[config.mk]
export PLATFORM = asap7
export DESIGN_NAME = dcache_ctrl_flat
export DESIGN_NICKNAME = d
export VERILOG_FILES = /design/src/rtl/dcache_pkg.sv /design/src/rtl/dcache_if.sv /design/src/rtl/dcache_array.sv /design/src/rtl/dcache_ctrl.sv /design/src/flat_wrapper.sv
export SDC_FILE = /design/constraint.sdc
export NUM_CORES = 1
export LEC_CHECK = 0
export ABC_CLOCK_PERIOD_IN_PS = 380
export BUFFER_PORTS_ARGS = -buffer_cell BUFx2_ASAP7_75t_R
export CAP_MARGIN = 10
export CORE_MARGIN = 1
export CORE_UTILIZATION = 45
export CORNER = TC
export CTS_CLUSTER_SIZE = 8
export DETAILED_ROUTE_END_ITERATION = 16
export GPL_TIMING_DRIVEN = 0
export PLACE_DENSITY = 0.66
export SLEW_MARGIN = 20
export SYNTH_ARGS = -nofsm -noshare
export SYNTH_HDL_FRONTEND = slang
export SYNTH_SLANG_ARGS = --single-unit
[constraint.sdc]
# times in ps, capacitances in fF
create_clock -name clk -period 380 [get_ports clk]
set_input_delay 19 -clock clk [delete_from_list [all_inputs] [get_ports clk]]
set_output_delay 19 -clock clk [all_outputs]
set_load 10 [all_outputs]
[src/rtl/dcache_pkg.sv]
// Shared definitions for the direct-mapped write-back data cache:
// FSM encoding, address-field widths and the word-select helper.
package dcache_pkg;

   localparam int ADDR_W    = 16;
   localparam int WORD_W    = 16;
   localparam int DEF_LINES = 8;
   localparam int DEF_WPL   = 4;
   localparam int DEF_OFF_W = $clog2(DEF_WPL);
   localparam int DEF_IDX_W = $clog2(DEF_LINES);
   localparam int DEF_TAG_W = ADDR_W - DEF_IDX_W - DEF_OFF_W;

   // Widest line the helper handles; callers zero-extend their narrower lines.
   localparam int MAX_WPL    = 64;
   localparam int MAX_OFF_W  = $clog2(MAX_WPL);
   localparam int MAX_LINE_W = WORD_W * MAX_WPL;

   typedef enum logic [1:0] {
      IDLE  = 2'b00,
      WB    = 2'b01,
      ALLOC = 2'b10
   } state_e;

   function automatic int tag_w(input int lines, input int wpl);
      return ADDR_W - $clog2(lines) - $clog2(wpl);
   endfunction

   function automatic logic [WORD_W-1:0] word_sel(input logic [MAX_LINE_W-1:0] line,
                                                   input logic [MAX_OFF_W-1:0]  off);
      return line[off*WORD_W +: WORD_W];
   endfunction

endpackage

[src/rtl/dcache_if.sv]
// CPU-side request port and line-wide backing-memory port of the data cache.
interface dcache_if import dcache_pkg::*; #(
   parameter int WPL = DEF_WPL
) ();
   localparam int OFF_W  = $clog2(WPL);
   localparam int LINE_W = WORD_W * WPL;

   logic [ADDR_W-1:0]       cpu_addr;
   logic                    cpu_re;
   logic                    cpu_we;
   logic [WORD_W-1:0]       cpu_wdata;
   logic [WORD_W-1:0]       cpu_rdata;
   logic                    cpu_stall;
   logic [ADDR_W-OFF_W-1:0] mem_addr;
   logic                    mem_re;
   logic                    mem_we;
   logic [LINE_W-1:0]       mem_wdata;
   logic [LINE_W-1:0]       mem_rdata;
   logic                    mem_rdy;

   modport slave (
      input  cpu_addr, cpu_re, cpu_we, cpu_wdata, mem_rdata, mem_rdy,
      output cpu_rdata, cpu_stall, mem_addr, mem_re, mem_we, mem_wdata
   );

   modport master (
      output cpu_addr, cpu_re, cpu_we, cpu_wdata, mem_rdata, mem_rdy,
      input  cpu_rdata, cpu_stall, mem_addr, mem_re, mem_we, mem_wdata
   );
endinterface

[src/rtl/dcache_array.sv]
// Tag/valid/dirty/data storage: asynchronous read by index, synchronous
// word store or line fill, asynchronous clear of the valid and dirty bits.
module dcache_array import dcache_pkg::*; #(
   parameter int LINES = DEF_LINES,
   parameter int WPL   = DEF_WPL,
   localparam int IDX_W  = $clog2(LINES),
   localparam int OFF_W  = $clog2(WPL),
   localparam int TAG_W  = tag_w(LINES, WPL),
   localparam int LINE_W = WORD_W * WPL
) (
   input  logic              clk,
   input  logic              rst_n,
   input  logic [IDX_W-1:0]  idx,
   output logic [TAG_W-1:0]  tag_o,
   output logic              valid_o,
   output logic              dirty_o,
   output logic [LINE_W-1:0] line_o,
   input  logic              wr_en,
   input  logic [OFF_W-1:0]  wr_off,
   input  logic [WORD_W-1:0] wr_word,
   input  logic              fill_en,
   input  logic [TAG_W-1:0]  fill_tag,
   input  logic [LINE_W-1:0] fill_line
);

   logic [TAG_W-1:0]  tag_q  [LINES];
   logic [LINE_W-1:0] data_q [LINES];
   logic [LINES-1:0]  valid_q, valid_d;
   logic [LINES-1:0]  dirty_q, dirty_d;
   logic [LINE_W-1:0] merged_line;
   logic [LINE_W-1:0] line_d;

   assign tag_o   = tag_q[idx];
   assign valid_o = valid_q[idx];
   assign dirty_o = dirty_q[idx];
   assign line_o  = data_q[idx];

   // Store merges the new word into the current line; other words pass through.
   generate
      for (genvar gi = 0; gi < WPL; gi++) begin : g_merge
         assign merged_line[gi*WORD_W +: WORD_W] =
            (wr_off == OFF_W'(gi)) ? wr_word : line_o[gi*WORD_W +: WORD_W];
      end
   endgenerate

   always_comb begin
      valid_d = valid_q;
      dirty_d = dirty_q;
      line_d  = merged_line;
      if (fill_en) begin
         valid_d[idx] = 1'b1;
         dirty_d[idx] = 1'b0;
         line_d       = fill_line;
      end else if (wr_en) begin
         dirty_d[idx] = 1'b1;
      end
   end

   always_ff @(posedge clk or negedge rst_n) begin
      if (!rst_n) begin
         valid_q <= '0;
         dirty_q <= '0;
      end else begin
         valid_q <= valid_d;
         dirty_q <= dirty_d;
      end
   end

   always_ff @(posedge clk) begin
      if (fill_en || wr_en) begin
         data_q[idx] <= line_d;
      end
      if (fill_en) begin
         tag_q[idx] <= fill_tag;
      end
   end

endmodule

[src/rtl/dcache_ctrl.sv]
// Direct-mapped write-back/write-allocate data cache: hit path, miss FSM
// (IDLE -> WB -> ALLOC) and backing-memory port muxing.
module dcache_ctrl import dcache_pkg::*; #(
   parameter int LINES = DEF_LINES,
   parameter int WPL   = DEF_WPL
) (
   input  logic     clk,
   input  logic     rst_n,
   dcache_if.slave  bus
);

   localparam int IDX_W  = $clog2(LINES);
   localparam int OFF_W  = $clog2(WPL);
   localparam int TAG_W  = tag_w(LINES, WPL);
   localparam int LINE_W = WORD_W * WPL;

   state_e state_q, state_d;

   logic [OFF_W-1:0]  off;
   logic [IDX_W-1:0]  idx;
   logic [TAG_W-1:0]  tag;
   logic [TAG_W-1:0]  arr_tag;
   logic              arr_valid;
   logic              arr_dirty;
   logic [LINE_W-1:0] arr_line;
   logic [WORD_W-1:0] hit_word;
   logic              req;
   logic              hit;
   logic              wr_en;
   logic              fill_en;

   assign off = bus.cpu_addr[OFF_W-1:0];
   assign idx = bus.cpu_addr[OFF_W +: IDX_W];
   assign tag = bus.cpu_addr[ADDR_W-1 -: TAG_W];
   assign req = bus.cpu_re | bus.cpu_we;
   assign hit = arr_valid && (arr_tag == tag);

   assign hit_word = word_sel(MAX_LINE_W'(arr_line), MAX_OFF_W'(off));

   dcache_array #(
      .LINES (LINES),
      .WPL   (WPL)
   ) u_array (
      .clk       (clk),
      .rst_n     (rst_n),
      .idx       (idx),
      .tag_o     (arr_tag),
      .valid_o   (arr_valid),
      .dirty_o   (arr_dirty),
      .line_o    (arr_line),
      .wr_en     (wr_en),
      .wr_off    (off),
      .wr_word   (bus.cpu_wdata),
      .fill_en   (fill_en),
      .fill_tag  (tag),
      .fill_line (bus.mem_rdata)
   );

   always_ff @(posedge clk or negedge rst_n) begin
      if (!rst_n) begin
         state_q <= IDLE;
      end else begin
         state_q <= state_d;
      end
   end

   // Outputs are gated by rst_n so a reset mid-miss drops the memory
   // request and stall at once, without waiting for a clock edge.
   always_comb begin
      state_d       = state_q;
      bus.cpu_stall = 1'b0;
      bus.cpu_rdata = '0;
      bus.mem_re    = 1'b0;
      bus.mem_we    = 1'b0;
      bus.mem_addr  = '0;
      bus.mem_wdata = '0;
      wr_en         = 1'b0;
      fill_en       = 1'b0;
      if (rst_n) begin
         case (state_q)
            IDLE: begin
               if (req) begin
                  if (hit) begin
                     if (bus.cpu_we) begin
                        wr_en = 1'b1;
                     end else begin
                        bus.cpu_rdata = hit_word;
                     end
                  end else begin
                     bus.cpu_stall = 1'b1;
                     state_d       = (arr_valid && arr_dirty) ? WB : ALLOC;
                  end
               end
            end
            WB: begin
               bus.cpu_stall = 1'b1;
               bus.mem_we    = 1'b1;
               bus.mem_addr  = {arr_tag, idx};
               bus.mem_wdata = arr_line;
               if (bus.mem_rdy) begin
                  state_d = ALLOC;
               end
            end
            ALLOC: begin
               bus.cpu_stall = 1'b1;
               bus.mem_re    = 1'b1;
               bus.mem_addr  = {tag, idx};
               if (bus.mem_rdy) begin
                  fill_en = 1'b1;
                  state_d = IDLE;
               end
            end
            default: state_d = IDLE;
         endcase
      end
   end

endmodule

[src/flat_wrapper.sv]
// flat-port wrapper written by rule: the top's interface ports become plain ports
module dcache_ctrl_flat import dcache_pkg::*;
#(
   parameter int LINES = DEF_LINES,
   parameter int WPL   = DEF_WPL
)
  (clk, rst_n, bus_cpu_addr, bus_cpu_re, bus_cpu_we, bus_cpu_wdata, bus_mem_rdata, bus_mem_rdy, bus_cpu_rdata, bus_cpu_stall, bus_mem_addr, bus_mem_re, bus_mem_we, bus_mem_wdata);
  dcache_if #(.WPL(WPL)) bus_i ();
  input  logic clk;
  input  logic rst_n;
  input wire logic [$bits(bus_i.cpu_addr)-1:0] bus_cpu_addr;
  input wire logic [$bits(bus_i.cpu_re)-1:0] bus_cpu_re;
  input wire logic [$bits(bus_i.cpu_we)-1:0] bus_cpu_we;
  input wire logic [$bits(bus_i.cpu_wdata)-1:0] bus_cpu_wdata;
  input wire logic [$bits(bus_i.mem_rdata)-1:0] bus_mem_rdata;
  input wire logic [$bits(bus_i.mem_rdy)-1:0] bus_mem_rdy;
  output wire logic [$bits(bus_i.cpu_rdata)-1:0] bus_cpu_rdata;
  output wire logic [$bits(bus_i.cpu_stall)-1:0] bus_cpu_stall;
  output wire logic [$bits(bus_i.mem_addr)-1:0] bus_mem_addr;
  output wire logic [$bits(bus_i.mem_re)-1:0] bus_mem_re;
  output wire logic [$bits(bus_i.mem_we)-1:0] bus_mem_we;
  output wire logic [$bits(bus_i.mem_wdata)-1:0] bus_mem_wdata;
  assign bus_i.cpu_addr = bus_cpu_addr;
  assign bus_i.cpu_re = bus_cpu_re;
  assign bus_i.cpu_we = bus_cpu_we;
  assign bus_i.cpu_wdata = bus_cpu_wdata;
  assign bus_i.mem_rdata = bus_mem_rdata;
  assign bus_i.mem_rdy = bus_mem_rdy;
  assign bus_cpu_rdata = bus_i.cpu_rdata;
  assign bus_cpu_stall = bus_i.cpu_stall;
  assign bus_mem_addr = bus_i.mem_addr;
  assign bus_mem_re = bus_i.mem_re;
  assign bus_mem_we = bus_i.mem_we;
  assign bus_mem_wdata = bus_i.mem_wdata;
  dcache_ctrl #(.LINES(LINES), .WPL(WPL)) u_core (.clk(clk), .rst_n(rst_n), .bus(bus_i));
endmodule
Yosys cells after proc, flatten, opt, wreduce, memory -nomap -nowiden. Memories as Yosys holds them, arrays and structs flattened. Cells that the tools add are included.

Register bits: 18. Memory bits (writable): 600. Input bits: 101. Output and inout port bits: 97. Logic and storage cells: 80. Memories: 2.

$lt $le $gt $ge: 2. Eq/ne operators: 10. Shift-type cells: 1. Mux-type cells: 48. Bitwise logic cells: 5. Reduce and logical (&&, ||, !) cells: 9.

Memories: u_core.u_array.data_q (depth 8, bits a word 64, rd ports 1, clocked after memory_dff 0, write ports 1, RTL line dcache_array.sv:27) `logic [LINE_W-1:0] data_q [LINES];`; u_core.u_array.tag_q (depth 8, bits a word 11, rd ports 1, clocked after memory_dff 0, write ports 1, RTL line dcache_array.sv:26) `logic [TAG_W-1:0] tag_q [LINES];`.

Operators with widths (count): 1024-bit by 7-bit variable part select with 16-bit output (1); 64-bit two-way mux (3); 16-bit two-way mux (9); 14-bit one-hot mux with 2 select lines (1); 1-bit two-way mux (22); 8-bit two-way mux (2); 8-bit OR (2); 14-bit two-way mux (1); 11-bit == test (1); 2-bit two-way mux (5); 8-bit bitwise AND (1); 8-bit inverter (1); 1-bit binary-select mux with 3-bit select (2); 2-bit == test (second input constant) (3); 2-bit != test (second input constant) (3); 2-bit one-hot mux with 3 select lines (1); 5-bit AND reduction (1); 2-bit by 1-bit == test with 1-bit output (second input constant) (2); 2-bit logical NOT (2); 3-bit by 4-bit < comparator with 1-bit output (second input constant) (1); 1-bit demux with 3-bit select (1); 3-bit by 1-bit greater-or-equal comparator with 1-bit output (second input constant) (1); 1-bit logical AND (3); 2-bit by 1-bit != test with 1-bit output (second input constant) (1); other kinds (5) (5).

Longest topological paths before layout. Gate-level depths: netlist of the first run.

Depth after elaboration: 10. Mapped depth: 14.

Cells and area by module. A second synthesis of the first run with hierarchy kept.

Cell total of the unflattened synthesis: 3688. Area, all modules: 459.970 µm².

Modules (own cells, without submodules): dcache_array (times used 1, cells an instance 3436, area an instance 436.511 µm², seq. area each 181.025 µm²); dcache_ctrl (times used 1, cells an instance 252, area an instance 23.459 µm², seq. area each 0.758 µm²).

Worst setup path after synthesis of the first run. No wires, ideal clock.

Path type: input to output. Start point: in bus_cpu_addr[3]. End point: out bus_cpu_rdata[10]. Arrival: 405.8 ps. Data required time: 361.0 ps. Path slack: -44.8 ps. Stages: 12. Cells stage by stage: BUFx6f -> INVx1 -> AND2x4 -> OA211x2 -> OR4x1 -> XNOR2x2 -> AND5x1 -> NAND2x1 -> OR4x1 -> BUFx3 -> BUFx3 -> AOI21x1.

Longest elaborated chain between the ends: 7.

Ends and longest elaborated chain: start: declaration (RTL line flat_wrapper.sv:11) `input wire logic [$bits(bus_i.cpu_addr)-1:0] bus_cpu_addr;`; memory 8 x 64 bit (tied with other cells); 1024-bit by 7-bit variable part select with 16-bit output (tied with other cells) (RTL line dcache_pkg.sv:30) `return line[off*WORD_W +: WORD_W];`; 16-bit two-way mux / 1-bit logical AND (equally long branches) (RTL line dcache_ctrl.sv:84, dcache_ctrl.sv:36); 16-bit two-way mux * (RTL line dcache_ctrl.sv:83) `if (hit) begin`; 16-bit two-way mux * (RTL line dcache_ctrl.sv:82) `if (req) begin`; 16-bit two-way mux * (RTL line dcache_ctrl.sv:80) `case (state_q)`; 16-bit two-way mux * (RTL line dcache_ctrl.sv:79) `if (rst_n) begin`; end: declaration (RTL line flat_wrapper.sv:17) `output wire logic [$bits(bus_i.cpu_rdata)-1:0] bus_cpu_rdata;`.

Mark *: on every way between the ends. The rest lies on a longest branch, timed or not. The select of a mux whose other input is x is not followed.

Worst setup path in the final report of the first run.
Start point: mem u_core.u_array.tag_q[1][8] (netlist bit). End point: out bus_cpu_rdata[2].

Longest elaborated chain between the ends: 7.

Ends and longest elaborated chain: start: declaration (RTL line dcache_array.sv:26); memory 8 x 11 bit; 11-bit == test (RTL line dcache_ctrl.sv:36) `assign hit = arr_valid && (arr_tag == tag);`; 1-bit logical AND (RTL line dcache_ctrl.sv:36); 16-bit two-way mux (RTL line dcache_ctrl.sv:83); 16-bit two-way mux (RTL line dcache_ctrl.sv:82); 16-bit two-way mux (RTL line dcache_ctrl.sv:80); 16-bit two-way mux (RTL line dcache_ctrl.sv:79).

No other way between the ends.

==> results.ini, run 1 <==
[floorplan]
core_um2 = 1000
die_h_um = 33.8
start_util = 0.454
row_count = 117
dieArea_um2 = 1140
die_w_um = 33.8
num_io_pins = 198

[cts]
cts_made_buffers = 87
cts_root_buffer = BUFx8
clock-sinks = 618
clk_latency_ps = 111
cts_buffer_depth = 3
clkTransAtPathRegs_ps = 11
cts_tree = built
htreeDepth = 3

[synth]
netlist_instances = 3127
yosysMostFrequentCell = DFFHQNx1
avgSynthCellArea_um2 = 0.146
synth_common_cells = DFFHQNx1 (600), AND2x2 (571), AOI22x1 (512)
syn_area_um2 = 455
synth.area.top_cells = DFFHQNx1 (38%), AOI22x1 (16%), AND2x2 (11%)
post_synth_num_cell_types = 40
ys_seq_elements = 618
yosysWarningCount = 1
ys_async_sr_fraction = 0.0291
yosysSeqAreaShare = 0.399
synthFlopType = DFFHQNx1
yosys.area.top_type = DFFHQNx1
synth_top_area_frac = 0.384

[routing]
drc_errors = 0
viasPerCell = 9.39
vias = 38790
routed-wl-m4_um = 2970
m2_length_um = 5680
wl_per_cell_um = 4.32
drt_iter0_markers = 930
dr.pass1.iters = 5
ant_nets = 0
routed_wl_um = 17800
wl_m3_um = 8380

[run]
maxCapViolCount = 0

[place]
place_area_um2 = 480
dp_hpwl_um = 11600
gp_congestion = 0.651
place_inst = 3624
preCtsSetupSlack_ps = -160
portBuffers = 187

[power]
p_leak_nw = 664
p_int_w = 0.00646
p_sw_frac = 0.330
p_seq_frac = 0.426
p_per_area_nw_per_um2 = 16400
power_switching_w = 0.00318
combPwrFrac = 0.322
vdd_drop_max_uv = 7190
clkPwrFrac = 0.252
p_total_w = 0.00964

[finish]
drive_above_1_share = 0.482
fin_nets = 3930
fillCellCount = 4595
finalNonFillerCells = 4133
syn_to_final_growth_pct = 29.1
final_area_um2 = 588
n_antenna_cell = 0

[sta]
finalMaxSlewViolations = 0
finalSetupViolations = 610
fin_ws_ps = -154
max_freq_ghz = 1.87
worst_pin_slew_ps = 117
clock_skew_ps = 13.3
hold_viol_final = 0
grt_setup_unrepaired = true
layout_worst_path_cycle_share = 1.41
maxSlewHeadroom = 0.635
setup_tns_ps = -42436
fin_crit_ps = 534

[worst_setup_path]
worst_ep_arrival_time_ps = 515
crit_fanout = 5
crit_family = simple AND/OR/NAND/NOR gates
crit_path_cell_trace = OR4x1 -> OA211x2 -> NAND3x1 -> AND4x1 -> AND5x2 -> NAND2x1 -> OR4x1 -> BUFx6f -> BUFx12f -> AOI21x1 -> BUFx6f
crit_type = register to output pin
cp.buffers_inverters = 3
cp-start-kind = register
end_kind = output pin
max_stage_delay_ps = 56
cp_data_required_time_ps = 361
slowest_stage = DFFHQNx1

[grt]
grt_busiest_layer = M2
grt_pass1_wl_um = 22600
grt_overflow = 0
grtUsageTotal = 0.168
m2_usage = 0.369
grt_use_m3 = 0.337
grt_util_m4 = 0.0767
first_global_vias = 32349
grt_start_max_net_pins = 19

[run_status]
outcome = finished, violations left
violations = negative setup slack

[hold_path]
min_path_type = input pin to register

worst register-to-register path, delay by kind of cell, from the launching register on:
family | cells | stage delay [ps]
compound gates | 5 | 157
buf+inv | 6 | 143
flops | 1 | 64
simple gates | 4 | 89
routing by layer:
metal,part of all wire,vias to the layer above
M5,0.044,22
M7,0.00017,-
M2,0.32,21361
M4,0.17,676
M3,0.47,4043
M1,-,12686
M6,0.0016,2
cell families (layout without fill, tap and decap cells):
family	after synthesis	in the layout	synth area share
AO/OA/AOI/OAI	1120	1120	0.331
flip-flops	618	618	0.399
other	1	18	0.0000960
buffers and inverters	381	1077	0.0724
AND/OR/NAND/NOR	1003	1003	0.196
XOR/XNOR	4	4	0.00141
stage by stage:
step | hold WS [ps] | utilization
global placement | 36.1 | 0.479
floorplan | -2.16 | -
global route | 0.385 | 0.586
finish | 5.57 | 0.586
detailed placement | 36.8 | 0.479
CTS | 0.442 | 0.535
layout by cell type, fill, tap and decap left out, drive strengths merged, types with 18 or more instances in the layout:
master     instances
OA211            101
INV               53
OAI22            194
BUF             1021
DFFASRHQN         18
AOI21             82
AOI22            512
OA22              70
NOR2             154
OR4               53
AO21             111
AND3              18
AND2             572
OR3               77
AND4              19
NAND2             91
DFFHQN           600
TIEHI             18
power by group through the flow:
stage / sequential [W] / clock [W] / combinational, W
3_3_place_gp: 0.00412 / 0 / 0.00242
3_5_place_dp: 0.00414 / 0 / 0.00245
5_1_grt: 0.00414 / 0.00249 / 0.00317
4_1_cts: 0.00409 / 0.00241 / 0.00261
2_1_floorplan: 0.00405 / 0 / 0.00202
6_report: 0.00410 / 0.00243 / 0.00311
final cells by class:
class                      instances  area [um^2]  area share
tap                              293         8.54      0.0145
buffer                           322         47.8      0.0813
inverter                          49         2.35     0.00399
clock inverter                     7         1.79     0.00305
timing repair buffer             606         75.4       0.128
sequential                       618          182       0.309
multi-input combinational       2127          242       0.412
tie                               18        0.787     0.00134
clock buffer                      93         27.3      0.0464
state kept, by name, indices dropped and copies added (netlist names):
signal	cells
u_core.state_q	2
u_core.u_array.valid_q	8
u_core.u_array.data_q	512
u_core.u_array.dirty_q	8
u_core.u_array.tag_q	88
final timing paths:
check | start | slack, ps | cells after the start | endpoint
worst max-delay path | u_core.u_array.tag_q[1][8] | -154 | 11 | bus_cpu_rdata[2]
worst min-delay path | bus_cpu_addr[10] | 6 | 6 | u_core.u_array.tag_q[1][5]
worst max register to register | u_core.u_array.valid_q[1] | -95 | 15 | u_core.u_array.data_q[4][32]
worst min register to register | u_core.u_array.data_q[7][48] | 52 | 1 | u_core.u_array.data_q[7][48]
max in group asynchronous | rst_n | 332 | 6 | u_core.u_array.dirty_q[7]
min in group asynchronous | rst_n | 13 | 6 | u_core.u_array.valid_q[5]
what timing repair did:
| item | in CTS | in global routing |
|---|---|---|
| endpoints found under the setup margin | 609 | 616 |
| endpoints found under the hold margin | 620 | 0 |
| hold buffers | 195 | 0 |
| pin swaps | 12 | 94 |
| setup buffers | 25 | 104 |
| cloned | 1 | 95 |
| resized for setup | 368 | 589 |
(Power assumes the default switching activity.)
==> run 2: changes to the inputs <==
ABC_CLOCK_PERIOD_IN_PS = 620   (was 380)
CTS_CLUSTER_DIAMETER = 50   (was default)
PLACE_DENSITY = default   (was 0.66)
clock period = 620 ps   (was 380 ps; I/O delays follow)
==> results.ini, run 2 (synthesis gave the netlist of run 1 again) <==
[run_status]
outcome = finished, final reports clean

[sta]
finalMaxSlewViolations = 0  ; unchanged
setup_tns_ps = 0  ; +42,436 ps
worst_pin_slew_ps = 129  ; +12.1 ps
max_freq_ghz = 1.67
hold_viol_final = 0  ; unchanged
layout_worst_path_cycle_share = 0.968
fin_ws_ps = 20.0  ; +174 ps
grt_setup_unrepaired = false
finalSetupViolations = 0  ; -100%
maxSlewHeadroom = 0.598  ; -0.0377
clock_skew_ps = 12.7  ; -0.610 ps
fin_crit_ps = 600

[power]
p_per_area_nw_per_um2 = 10700  ; -34%
p_leak_nw = 480  ; -28%
p_total_w = 0.00555  ; -42%
vdd_drop_max_uv = 3860  ; -46%

[worst_setup_path]
crit_family = compound AO/OA/AOI/OAI gates
cp-start-kind = register
end_kind = output pin
worst_ep_arrival_time_ps = 569  ; +54 ps
max_stage_delay_ps = 69  ; +13 ps
crit_fanout = 10  ; +5
crit_path_cell_trace = NAND2x1 -> OA211x2 -> AO21x1 -> OA211x2 -> OA211x2 -> AND5x1 -> NAND2x1 -> OR4x1 -> BUFx3 -> BUFx3 -> AOI21x1 -> BUFx2
cp.buffers_inverters = 3  ; unchanged
r2r_setup_slack_ps = 134  ; +229 ps
cp_data_required_time_ps = 589  ; +228 ps
cp_common_cell = OA211x2
slowest_stage = DFFASRHQNx1
crit_type = register to output pin

[cts]
cts_root_buffer = BUFx8
postCtsSetupRepairBufs = 0  ; -100%
cts_made_buffers = 87  ; unchanged
cts_buffer_depth = 3  ; unchanged
cts_tree = built
clkTransAtPathRegs_ps = 11  ; about the same
clk_latency_ps = 110  ; about the same
htreeDepth = 3  ; unchanged
clock-sinks = 618  ; unchanged

[finish]
multi_input_area_um2 = 241  ; -0.70%
n_antenna_cell = 0  ; unchanged
fin_nets = 3646  ; -7.2%
largest_reg_flops = 512  ; unchanged
syn_to_final_growth_pct = 13.5
drive_above_1_share = 0.433  ; -0.0495
mostFrequentLayoutCells = DFFHQNx1 (600), AND2x2 (571), BUFx2 (523)
final_area_um2 = 517  ; -12%
fillCellCount = 4944  ; +7.6%
final_core_util = 0.515  ; -0.0710
seq_area_um2 = 182  ; unchanged
final_common_cell = DFFHQNx1
regMostFlops = u_core.u_array.data_q
top_regs = u_core.u_array.data_q: 512 flops, u_core.u_array.tag_q: 88 flops

[floorplan]
num_io_pins = 198  ; unchanged
row_count = 117  ; unchanged
start_util = 0.454  ; unchanged
dieArea_um2 = 1140  ; unchanged
core_um2 = 1000  ; unchanged
die_w_um = 33.8  ; unchanged
die_h_um = 33.8  ; unchanged

[grt]
grt_pass1_wl_um = 22900  ; +1.5%
grt_overflow = 0  ; unchanged
grtUsageTotal = 0.172  ; +0.00471
first_global_vias = 31471  ; -2.7%
grt_start_max_net_pins = 19  ; unchanged

[hold_path]
min_path_type = input pin to register

[routing]
drt_iter0_markers = 733  ; -21%
dr.pass1.iters = 4  ; -1
ant_nets = 0  ; unchanged
drc_errors = 0  ; unchanged
viasPerCell = 9.53  ; +1.5%
routed_wl_um = 17000  ; -4.5%
vias = 36691  ; -5.4%
wl_per_cell_um = 4.42  ; +2.5%

[place]
place_area_um2 = 478  ; -0.36%
portBuffers = 187  ; unchanged
dp_hpwl_um = 11900  ; +2.6%
gp_congestion = 0.646  ; -0.69%
preCtsSetupSlack_ps = 48.6  ; +208 ps

[run]
maxCapViolCount = 0  ; unchanged

## run 2: worst paths after layout
path | cells past startpoint | to | from
worst max-delay path | 12 | bus_cpu_rdata[12] | u_core.u_array.valid_q[1]
worst min-delay path | 5 | u_core.u_array.data_q[4][11] | bus_mem_rdata[11]
worst max register to register | 12 | u_core.u_array.data_q[2][29] | u_core.u_array.valid_q[7]
worst min register to register | 1 | u_core.u_array.data_q[6][57] | u_core.u_array.data_q[6][57]
max in group asynchronous | 5 | u_core.state_q[0] | rst_n
min in group asynchronous | 5 | u_core.u_array.valid_q[6] | rst_n
## run 2: where the power goes
group | internal (W) | switching (W)
Sequential | 0.00208 | 0.000428
Combinational | 0.000679 | 0.000869
Clock | 0.000938 | 0.000556
Total | 0.00370 | 0.00185
## run 2: tightest hold or removal path: stages
cell and delay [ps]:
BUFx2 15, BUFx2 18, AOI21x1 25, AND2x2 26
AOI22x1 9
## run 2: final cells by class
| cell class | count | share of cell area |
|---|---|---|
| Clock inverter | 7 | 0.00381 |
| Tie cell | 18 | 0.00152 |
| Tap cell | 293 | 0.0165 |
| Clock buffer | 95 | 0.0531 |
| Multi-Input combinational cell | 2127 | 0.466 |
| Buffer | 332 | 0.0596 |
| Timing Repair Buffer | 312 | 0.0440 |
| Inverter | 49 | 0.00423 |
| Sequential cell | 618 | 0.352 |
## run 2: metrics by stage
step                      cells  hold WS (ps)
after floorplan            3144          9.84
after global placement     3624          48.7
after detailed placement   3624          48.8
after CTS                  3851         0.550
after global routing       3851          1.51
final                      3851          5.19
## run 2: timing repair
action	4_1_cts	5_1_grt
endpoints found under the hold margin	620	0
hold buffers	125	0
endpoints found under the setup margin	0	0
resized for setup	0	0
## run 2: per-layer routing
| layer | global-route usage | wire, um |
|---|---|---|
| M2 | 0.381 | 5980 |
| M4 | 0.0668 | 2200 |
| M3 | 0.346 | 8090 |
| M5 | 0.0479 | 726 |
| M6 | 0.00295 | 33 |
| M7 | 0 | 3 |
==> run 3: changes to the inputs <==
ABC_CLOCK_PERIOD_IN_PS = 645   (was 620)
clock period = 645 ps   (was 620 ps; I/O delays follow)
==> results.ini, run 3 (synthesis gave the netlist of run 1 again) <==
[run_status]
outcome = finished, final reports clean

[cts]
cts_buffer_depth = 3  ; unchanged
cts_resized = 0  ; unchanged
clk_latency_ps = 110  ; about the same
cts_tree = built
clkTransAtPathRegs_ps = 11  ; about the same
cts_made_buffers = 87  ; unchanged
clock-sinks = 618  ; unchanged
cts_root_buffer = BUFx8
hold_buffers = 122  ; -2.4%
htreeDepth = 3  ; unchanged
postCtsSetupRepairBufs = 0  ; unchanged

[sta]
fin_crit_ps = 601
layout_worst_path_cycle_share = 0.931
finalSetupViolations = 0  ; unchanged
clock_skew_ps = 11.8  ; -0.866 ps
grt_setup_unrepaired = false
max_freq_ghz = 1.66
maxSlewHeadroom = 0.590  ; -0.00763
setup_tns_ps = 0  ; unchanged
finalMaxSlewViolations = 0  ; unchanged
hold_viol_final = 0  ; unchanged
worst_pin_slew_ps = 131  ; +2.44 ps

[worst_setup_path]
crit_fanout = 10  ; unchanged
crit_start = u_core.u_array.valid_q[1]
rr_endpoint = u_core.u_array.data_q[2][29]
end_kind = output pin
cp-start-kind = register
reg2regPathDepth = 12  ; unchanged
r2r_setup_slack_ps = 158  ; +24 ps
worstReg2RegStart = u_core.u_array.valid_q[7]
worst_ep_arrival_time_ps = 568  ; about the same
crit_type = register to output pin
cp_data_required_time_ps = 613  ; +24 ps

[finish]
final_common_cell = DFFHQNx1
n_antenna_cell = 0  ; unchanged
largest_reg_flops = 512  ; unchanged
regMostFlops = u_core.u_array.data_q
drive_above_1_share = 0.432  ; -0.000479
syn_to_final_growth_pct = 13.4  ; about the same
mostFrequentLayoutCells = DFFHQNx1 (600), AND2x2 (571), BUFx2 (520)
top_regs = u_core.u_array.data_q: 512 flops, u_core.u_array.tag_q: 88 flops
fillCellCount = 4940  ; -0.081%
finalNonFillerCells = 3848  ; -0.078%
fin_nets = 3643  ; -0.082%

[floorplan]
die_h_um = 33.8  ; unchanged
row_count = 117  ; unchanged
num_io_pins = 198  ; unchanged
start_util = 0.454  ; unchanged
core_um2 = 1000  ; unchanged
die_w_um = 33.8  ; unchanged
dieArea_um2 = 1140  ; unchanged

[hold_path]
whs_endpoint = u_core.u_array.data_q[4][58]
hold_depth = 5  ; unchanged
worstHoldStart = bus_mem_rdata[58]
min_path_type = input pin to register

[grt]
grt_busiest_layer = M2
grt_pass1_wl_um = 22900  ; about the same
grt_start_max_net_pins = 19  ; unchanged
grt_overflow = 0  ; unchanged
grt_use_m3 = 0.346  ; about the same
first_global_vias = 31453  ; -0.057%
grtUsageTotal = 0.172  ; about the same
grt_util_m4 = 0.0668  ; unchanged
m2_usage = 0.381  ; about the same

[routing]
m2_length_um = 6000  ; +0.37%
drt_iter0_markers = 650  ; -11%
ant_nets = 0  ; unchanged
wl_m3_um = 8090  ; about the same
viasPerCell = 9.54  ; +0.12%
routed_wl_um = 17000  ; about the same
wl_per_cell_um = 4.43  ; +0.15%
drc_errors = 0  ; unchanged
vias = 36707  ; +0.044%
routed-wl-m4_um = 2170  ; -1.6%
dr.pass1.iters = 4  ; unchanged

[power]
p_per_area_nw_per_um2 = 10300  ; -3.8%
vdd_drop_max_uv = 3700  ; -4.0%
p_leak_nw = 480  ; about the same

[place]
portBuffers = 187  ; unchanged
dp_hpwl_um = 11900  ; unchanged
gp_congestion = 0.646  ; unchanged
place_inst = 3624  ; unchanged

[run]
maxCapViolCount = 0  ; unchanged

[run 3: per-stage QoR]
stage	total power, W	instance area, um^2	setup WS (ps)	util	hold slack [ps]
final	0.00534	517	44.3	0.515	6.14
after global routing	0.00545	517	24.7	0.515	2.76
after CTS	0.00530	517	39.9	0.515	0.330
after detailed placement	0.00387	478	71.1	0.477	50.1
after global placement	0.00385	478	71.9	0.477	49.9
after floorplan	0.00356	456	194	-	11.1
[run 3: report_power, final]
part	internal, W	switching [W]	leakage [nW]
Combinational	0.000652	0.000836	297
Clock	0.000901	0.000534	44.9
Sequential	0.00200	0.000412	138
[run 3: worst max-delay path by stage]
stage	endpoint	slack (ps)	cells after the start
after global routing	bus_cpu_rdata[11]	25	12
after CTS	bus_cpu_rdata[4]	40	12
after global placement	bus_cpu_rdata[14]	72	15
after floorplan	bus_cpu_rdata[10]	194	12
final	bus_cpu_rdata[11]	44	12
after detailed placement	bus_cpu_rdata[14]	71	15
[run 3: final cells by class]
class / count / area (um^2) / share of cell area
Multi-Input combinational cell: 2127 / 241 / 0.466
Inverter: 49 / 2.19 / 0.00423
Sequential cell: 618 / 182 / 0.352
Clock inverter: 7 / 1.97 / 0.00381
Tie cell: 18 / 0.787 / 0.00152
Timing Repair Buffer: 309 / 22.5 / 0.0436
Buffer: 332 / 30.8 / 0.0596
Clock buffer: 95 / 27.4 / 0.0531
Tap cell: 293 / 8.54 / 0.0165
[run 3: worst max-delay path, stage by stage (launching register included)]
cell and delay [ps]:
DFFASRHQNx1 69, NAND2x1 20, OA211x2 28, AO21x1 21
OA211x2 32, OA211x2 31, AND5x1 46, NAND2x1 12
OR4x1 51, BUFx3 35, BUFx3 37, AOI21x1 26
BUFx2 43
[run 3: per-layer routing]
| layer | share of wire | up-vias |
|---|---|---|
| M7 | 0 | - |
| M6 | 0.0027 | 0 |
| M5 | 0.043 | 30 |
| M1 | - | 12114 |
| M2 | 0.35 | 20757 |
| M4 | 0.13 | 556 |
| M3 | 0.47 | 3250 |
